==> src/rtl/mem_bus_arbiter.sv <==
// mem_bus_arbiter: round-robin sharing of one memory port between I-cache refill and D-cache, with a hung-access watchdog
module mem_bus_arbiter #(
    parameter int TIMEOUT = 256
) (
    input  logic        clk,
    input  logic        reset_n,
    input  logic        ICACHE_REQ_SI,
    input  logic [31:0] ICACHE_ADR_SI,
    output logic        ICACHE_ACK_SA,
    output logic [31:0] ICACHE_RDATA_SA,
    output logic        ICACHE_ERR_SA,
    input  logic        DCACHE_REQ_SD,
    input  logic [31:0] DCACHE_ADR_SD,
    input  logic [31:0] DCACHE_WDATA_SD,
    input  logic        DCACHE_STORE_SD,
    input  logic [3:0]  DCACHE_BYT_SEL_SD,
    output logic        DCACHE_ACK_SA,
    output logic [31:0] DCACHE_RDATA_SA,
    output logic        DCACHE_ERR_SA,
    output logic        RAM_REQ_SA,
    output logic [31:0] RAM_ADR_SA,
    output logic [31:0] RAM_WDATA_SA,
    output logic        RAM_STORE_SA,
    output logic [3:0]  RAM_BYT_SEL_SA,
    input  logic        RAM_ACK_SR,
    input  logic [31:0] RAM_RDATA_SR,
    input  logic        RAM_ERR_SR,
    output logic        BUSY_SA
);
    localparam int CW = $clog2(TIMEOUT);

    typedef enum logic [1:0] {S_IDLE, S_BUSY, S_RESP} state_t;

    state_t        r_state, w_next;
    logic          r_last_d, r_store, r_err;
    logic [CW-1:0] r_cnt;
    logic [31:0]   r_adr, r_wdata, r_rdata;
    logic [3:0]    r_bsel;
    logic          w_req, w_pick_d, w_timeout;

    assign w_req     = ICACHE_REQ_SI | DCACHE_REQ_SD;
    assign w_pick_d  = DCACHE_REQ_SD & (~ICACHE_REQ_SI | ~r_last_d);
    assign w_timeout = r_cnt == CW'(TIMEOUT - 1);

    // State register
    always_ff @(posedge clk or negedge reset_n) begin
        if (!reset_n) r_state <= S_IDLE;
        else          r_state <= w_next;
    end

    // Next state: grant from IDLE, leave BUSY on ack, error or watchdog expiry, RESP lasts one cycle
    always_comb begin
        w_next = S_IDLE;
        case (r_state)
            S_IDLE:  w_next = w_req ? S_BUSY : S_IDLE;
            S_BUSY:  w_next = (RAM_ACK_SR | RAM_ERR_SR | w_timeout) ? S_RESP : S_BUSY;
            default: w_next = S_IDLE;
        endcase
    end

    // Grant bookkeeping, payload latch, watchdog count and response capture
    always_ff @(posedge clk or negedge reset_n) begin
        if (!reset_n) begin
            r_last_d <= 1'b0;
            r_adr    <= '0;
            r_wdata  <= '0;
            r_store  <= 1'b0;
            r_bsel   <= '0;
            r_cnt    <= '0;
            r_rdata  <= '0;
            r_err    <= 1'b0;
        end else if (r_state == S_IDLE && w_req) begin
            r_last_d <= w_pick_d;
            r_adr    <= w_pick_d ? DCACHE_ADR_SD : ICACHE_ADR_SI;
            r_wdata  <= w_pick_d ? DCACHE_WDATA_SD : '0;
            r_store  <= w_pick_d & DCACHE_STORE_SD;
            r_bsel   <= w_pick_d ? DCACHE_BYT_SEL_SD : 4'b1111;
            r_cnt    <= '0;
        end else if (r_state == S_BUSY) begin
            if (RAM_ACK_SR) begin
                r_rdata <= r_store ? '0 : RAM_RDATA_SR;
                r_err   <= 1'b0;
            end else if (RAM_ERR_SR | w_timeout) begin
                r_rdata <= '0;
                r_err   <= 1'b1;
            end else begin
                r_cnt   <= r_cnt + 1'b1;
            end
        end
    end

    // Decode the registered state and payload onto the ports; idle/unselected outputs read as 0
    always_comb begin
        BUSY_SA         = r_state != S_IDLE;
        RAM_REQ_SA      = r_state == S_BUSY;
        RAM_ADR_SA      = RAM_REQ_SA ? r_adr : '0;
        RAM_WDATA_SA    = RAM_REQ_SA ? r_wdata : '0;
        RAM_STORE_SA    = RAM_REQ_SA & r_store;
        RAM_BYT_SEL_SA  = RAM_REQ_SA ? r_bsel : '0;
        ICACHE_ACK_SA   = r_state == S_RESP && !r_last_d;
        ICACHE_RDATA_SA = ICACHE_ACK_SA ? r_rdata : '0;
        ICACHE_ERR_SA   = ICACHE_ACK_SA & r_err;
        DCACHE_ACK_SA   = r_state == S_RESP && r_last_d;
        DCACHE_RDATA_SA = DCACHE_ACK_SA ? r_rdata : '0;
        DCACHE_ERR_SA   = DCACHE_ACK_SA & r_err;
    end
endmodule

==> config.mk <==
export PLATFORM = asap7
export DESIGN_NAME = mem_bus_arbiter
export DESIGN_NICKNAME = d
export VERILOG_FILES = /design/src/rtl/mem_bus_arbiter.sv
export SDC_FILE = /design/constraint.sdc
export NUM_CORES = 1
export LEC_CHECK = 0
export BUFFER_PORTS_ARGS = -buffer_cell BUFx2_ASAP7_75t_R
export CAP_MARGIN = 25
export CORE_MARGIN = 3
export CORE_UTILIZATION = 50
export CORNER = TC
export DETAILED_ROUTE_END_ITERATION = 12
export GPL_ROUTABILITY_DRIVEN = 1
export PLACE_DENSITY = 0.87
export REMOVE_ABC_BUFFERS = 1
export SLEW_MARGIN = 10
export SYNTH_ARGS = -nofsm -noshare
export SYNTH_HDL_FRONTEND = slang
export SYNTH_SLANG_ARGS = --single-unit
==> constraint.sdc <==
# times in ps, capacitances in fF
create_clock -name clk -period 300 [get_ports clk]
set_input_delay 60 -clock clk [delete_from_list [all_inputs] [get_ports clk]]
set_output_delay 60 -clock clk [all_outputs]
set_load 1 [all_outputs]
# --- Word level (Yosys, flattened, before mapping) ---
# Cells that the tools add are included.
op_classes:
  add_sub_neg: 1
  n_mul: 0
  div: 0
  magnitude_cmp: 0
  n_eq_ne: 5
  n_shift: 0
  n_mux: 20
  n_bitwise: 13
  n_reduce_logical: 10
op_table:
  columns: ["cell", "count"]
  rows:
  - ["$mux 32", 9]
  - ["$mux 8", 4]
  - ["$add 8x1->8 const B", 1]
  - ["$eq 8x8->1 const B", 1]
  - ["$mux 4", 2]
  - ["$reduce_and 3->1", 2]
  - ["$reduce_bool 2->1", 3]
  - ["$and 1x1->1", 5]
  - ["$or 1x1->1", 5]
  - ["$pmux 2 s2", 1]
  - ["$logic_and 1x1->1", 3]
  - ["$mux 1", 3]
  - ["$not 1->1", 3]
  - ["$eq 2x1->1 const B", 1]
  - ["$eq 2x2->1 const B", 1]
  - ["$logic_not 2->1", 1]
  - ["$mux 2", 1]
  - ["$ne 2x1->1 const B", 1]
  - ["$ne 2x2->1 const B", 1]
  - ["$logic_not 1->1", 1]
totals:
  ff_bits: 113
  latch_bits: 0
  mem_bits_rw: 0
  romBits: 0
  inputBits: 139
  n_memories: 0

# --- Depth between registers and ports, before layout ---
logic_depth:
  word_depth: 6
  ltp_mapped: 6

# --- Least setup slack after synthesis ---
# Ideal clock, no wire load.
synth_path:
  path_type: "register to output"
  start: "reg r_state[0]"
  end: "out DCACHE_RDATA_SA[10]"
  arrival_ps: 222.5
  required_time_ps: 240.0
  path_slack_ps: 17.5
  path_stages_with_launch: 7
  path_cell_list: "DFFASRHQNx1 > INVx1 > BUFx3 > OR3x1 > BUFx2 > BUFx3 > NOR2x1"
synth_between:
  elab_chain_cells: 3
synth_rtl:
  columns: ["item", "line_no", "source"]
  rows:
  - ["start: declaration", "34", "state_t r_state, w_next;"]
  - ["start signal: assignment", "48", "else r_state <= w_next;"]
  - ["$eq 2x2->1", "103", "DCACHE_ACK_SA = r_state == S_RESP && r_last_d;"]
  - ["$logic_and 1x1->1", "103", null]
  - ["$mux 32", "104", "DCACHE_RDATA_SA = DCACHE_ACK_SA ? r_rdata : '0;"]
  - ["end: declaration", "18", "output logic [31:0] DCACHE_RDATA_SA,"]
# Every way passes these cells.

# --- Worst setup path in the final report ---
layout_path:
  start: "reg r_state[1]"
  end: "out ICACHE_RDATA_SA[11]"
layout_between:
  elab_chain_cells: 3
layout_rtl:
  columns: ["item", "line_no", "source"]
  rows:
  - ["$eq 2x2->1", "100", "ICACHE_ACK_SA = r_state == S_RESP && !r_last_d;"]
  - ["$logic_and 1x1->1", "100", null]
  - ["$mux 32", "101", "ICACHE_RDATA_SA = ICACHE_ACK_SA ? r_rdata : '0;"]
  - ["end: declaration", "10", "output logic [31:0] ICACHE_RDATA_SA,"]
# Every way passes these cells.

==> flow_metrics.tcl <==
set metrics [dict create \
    p_per_area_nw_per_um2 20800 \
    nNetsFinal 1243 \
    fmax_mhz 2880 \
    clock-root-buffer "BUFx4" \
    cts_buffers 17 \
    drc 0 \
    htreeDepth 4 \
    dieWidth_um 19.5 \
    seq_area_um2 42.8 \
    cts_tree "built" \
    ir_drop_v 0.00693 \
    grt_pass1_wl_um 4510 \
    hold_path.class "in -> async" \
    final_cells 1215 \
    crit_type "reg -> out" \
    worst_pin_slew_ps 95.1 \
    p_leak_uw 0.108 \
    hpwl_um 2260 \
    crit_path_end_kind "output port" \
    syn_inst 664 \
    grt_pass1_vias 7601 \
    period_needed_ps 348 \
    grt_max_degree 50 \
    hold_viol 0 \
    drv_cap 0 \
    area_growth_pct 47.0 \
    port_buffers 277 \
    rsz0062_at_grt "yes" \
    violations "setup timing" \
    routedWlPerCell_um 2.54 \
    dpl.cell_count 1123 \
    io_pins 278 \
    coreArea_um2 178 \
    via_count 8232 \
    dp_slack_ps 29.7 \
    grt-ovfl-total 0 \
    vias_per_cell 6.78 \
    start_kind "register" \
    crit_required_ps 240 \
    setup_viol 139 \
    start_util_pct 51.0 \
    synth_area_leaders "DFFASRHQNx1 (47%), NOR2x1 (10%), AND3x1 (6.6%), OA211x2 (4.5%), AO32x1 (4.2%)" \
    multiInputGateArea_um2 41.9 \
    clk_pin_slew_ps 16 \
    setup_ws_ps -47.6 \
    dr.pass1.iters 4 \
    slew_headroom_pct 70.3 \
    synth.distinct_cells 29 \
    stdcell_area_um2 134 \
    routabilityCongestion 0.560 \
    grt_use_total_pct 9.50 \
    cts_num_sinks 113 \
    dieArea_um2 379 \
    cp_max_fo 8 \
    period_share_pct 116 \
    n_fill_cell 836 \
    post_dp_cell_area_um2 118 \
    slew_viol_final 0 \
    drtAntennaViolNets 0 \
    syn_area_um2 90.8 \
    synth_top_cell_area_share_pct 47.2 \
    drtIter0Drc 258 \
    drive_above_1_share_pct 48.9 \
    yosysSeqAreaShare_pct 47.2 \
    ys_ff_latch 113 \
    skew_ps 5.33 \
    clock_latency_ps 83 \
    syn_area_per_cell_um2 0.137 \
    hold_ws_ps 8.29 \
    status "finished with violations" \
    clk_path_buf_depth 2 \
    synth-warning-count 1 \
    yosysTopAreaCell "DFFASRHQNx1" \
    die_h_um 19.5 \
    arrival_ps 288 \
    rows 49 \
    diodes 0 \
    wirelength_um 3090 \
]
==> cell usage after synthesis <==
library cell  count
AND4x1            1
OR4x1             1
INVx3             1
OR4x2             2
NAND2x1          33
AOI21x1           2
BUFx3             7
OR2x2             2
AO32x1           33
BUFx6f            3
BUFx2            49
DFFASRHQNx1     113
TIEHIx1           1
INVx1            79
AOI22x1           4
OR3x1             5
OR5x1             1
OA211x2          35
OA21x2           35
AND2x2            3
AND3x1           68
NOR2x2            1
NAND2x2           1
OAI21x1           8
AO21x2           28
AOI211x1          1
NOR2x1          106
AO21x1           40
NAND3x1           1
==> cells by family (layout without fill, tap and decap cells) <==
| family | count (synthesis) | after routing | share of synthesized area (%) |
|---|---|---|---|
| flops | 113 | 113 | 47.2 |
| other cells | 1 | 113 | 0.0482 |
| compound gates | 186 | 186 | 21.8 |
| buf+inv | 139 | 480 | 8.98 |
| simple gates | 225 | 225 | 22.0 |
==> worst paths after layout <==
path / start / endpoint / slack, ps / depth (start not counted)
worst min-delay path: reset_n / r_wdata[1] / 8 / 3
worst min register to register: r_cnt[7] / r_cnt[7] / 59 / 1
max in group asynchronous: reset_n / r_rdata[16] / 242 / 3
worst max-delay path: r_state[1] / ICACHE_RDATA_SA[11] / -48 / 4
min in group clk: RAM_RDATA_SR[31] / r_rdata[31] / 9 / 3
worst max register to register: r_state[1] / r_adr[3] / -3 / 6
==> layout by cell type (no fill, tap or decap), types with 3 or more instances in the layout <==
cell,Yosys,routed
BUFx2,49,248
DFFASRHQNx1,113,113
TIEHIx1,1,113
BUFx3,7,81
INVx1,79,78
NOR2x1,106,70
AND3x1,68,68
AO21x1,40,40
NOR2x2,1,37
OA21x2,35,35
OA211x2,35,35
AO32x1,33,33
NAND2x1,33,33
AO21x2,28,28
BUFx6f,3,27
BUFx10,0,19
OAI21x1,8,8
BUFx12f,0,7
INVx6,0,6
OR3x1,5,4
AOI22x1,4,4
AND2x2,3,3
==> area by class of cell <==
class,count,area share [%]
clock buffers,18,2.68
tie cells,113,3.70
flip-flops and latches,113,32.1
clock inverters,14,1.59
repair inverters,1,0.0655
inverters,80,2.71
multi-input cells,411,31.4
well taps,98,2.14
repair buffers,367,23.7
==> power by group <==
part	internal, uW	switching [uW]	total, uW
Clock	277	232	509
Combinational	706	689	1390
Sequential	690	188	878
==> repair_timing <==
action,in CTS,in global routing
endpoints found under the setup margin,139,139
hold buffers,39,0
pin swaps,1,1
resized for setup,99,66
hold endpoints to repair,46,0
cloned,8,3
setup buffers,7,4
==> registers in the layout, indices dropped and copies added (netlist names) <==
signal and count:
r_adr 32, r_last_d 1, r_store 1, r_wdata 32, r_bsel 4, r_rdata 32
r_err 1, r_cnt 8, r_state 2
==> critical path: stages, from the launching register on <==
cell and delay, ps:
DFFASRHQNx1 78, OR3x2 55, BUFx3 35, NOR2x1 13
BUFx2 21
==> metal layers <==
layer	vias to the layer above	routed length, um	GRT usage, %
M2	4249	886	18.2
M5	4	245	4.76
M3	819	1280	15.9
M7	-	0	0
M6	0	0	0
M1	3007	-	-
M4	153	676	8.68
==> stage by stage <==
| stage | util [%] | total power [uW] | TNS [ps] |
|---|---|---|---|
| floorplan | - | 1620 | -40767 |
| global placement | 66.1 | 1970 | 0 |
| detailed placement | 66.1 | 1980 | 0 |
| CTS | 73.3 | 2660 | -4790 |
| global route | 75.1 | 2870 | -6535 |
| finish | 75.1 | 2780 | -5119 |
(Power assumes the default switching activity.)
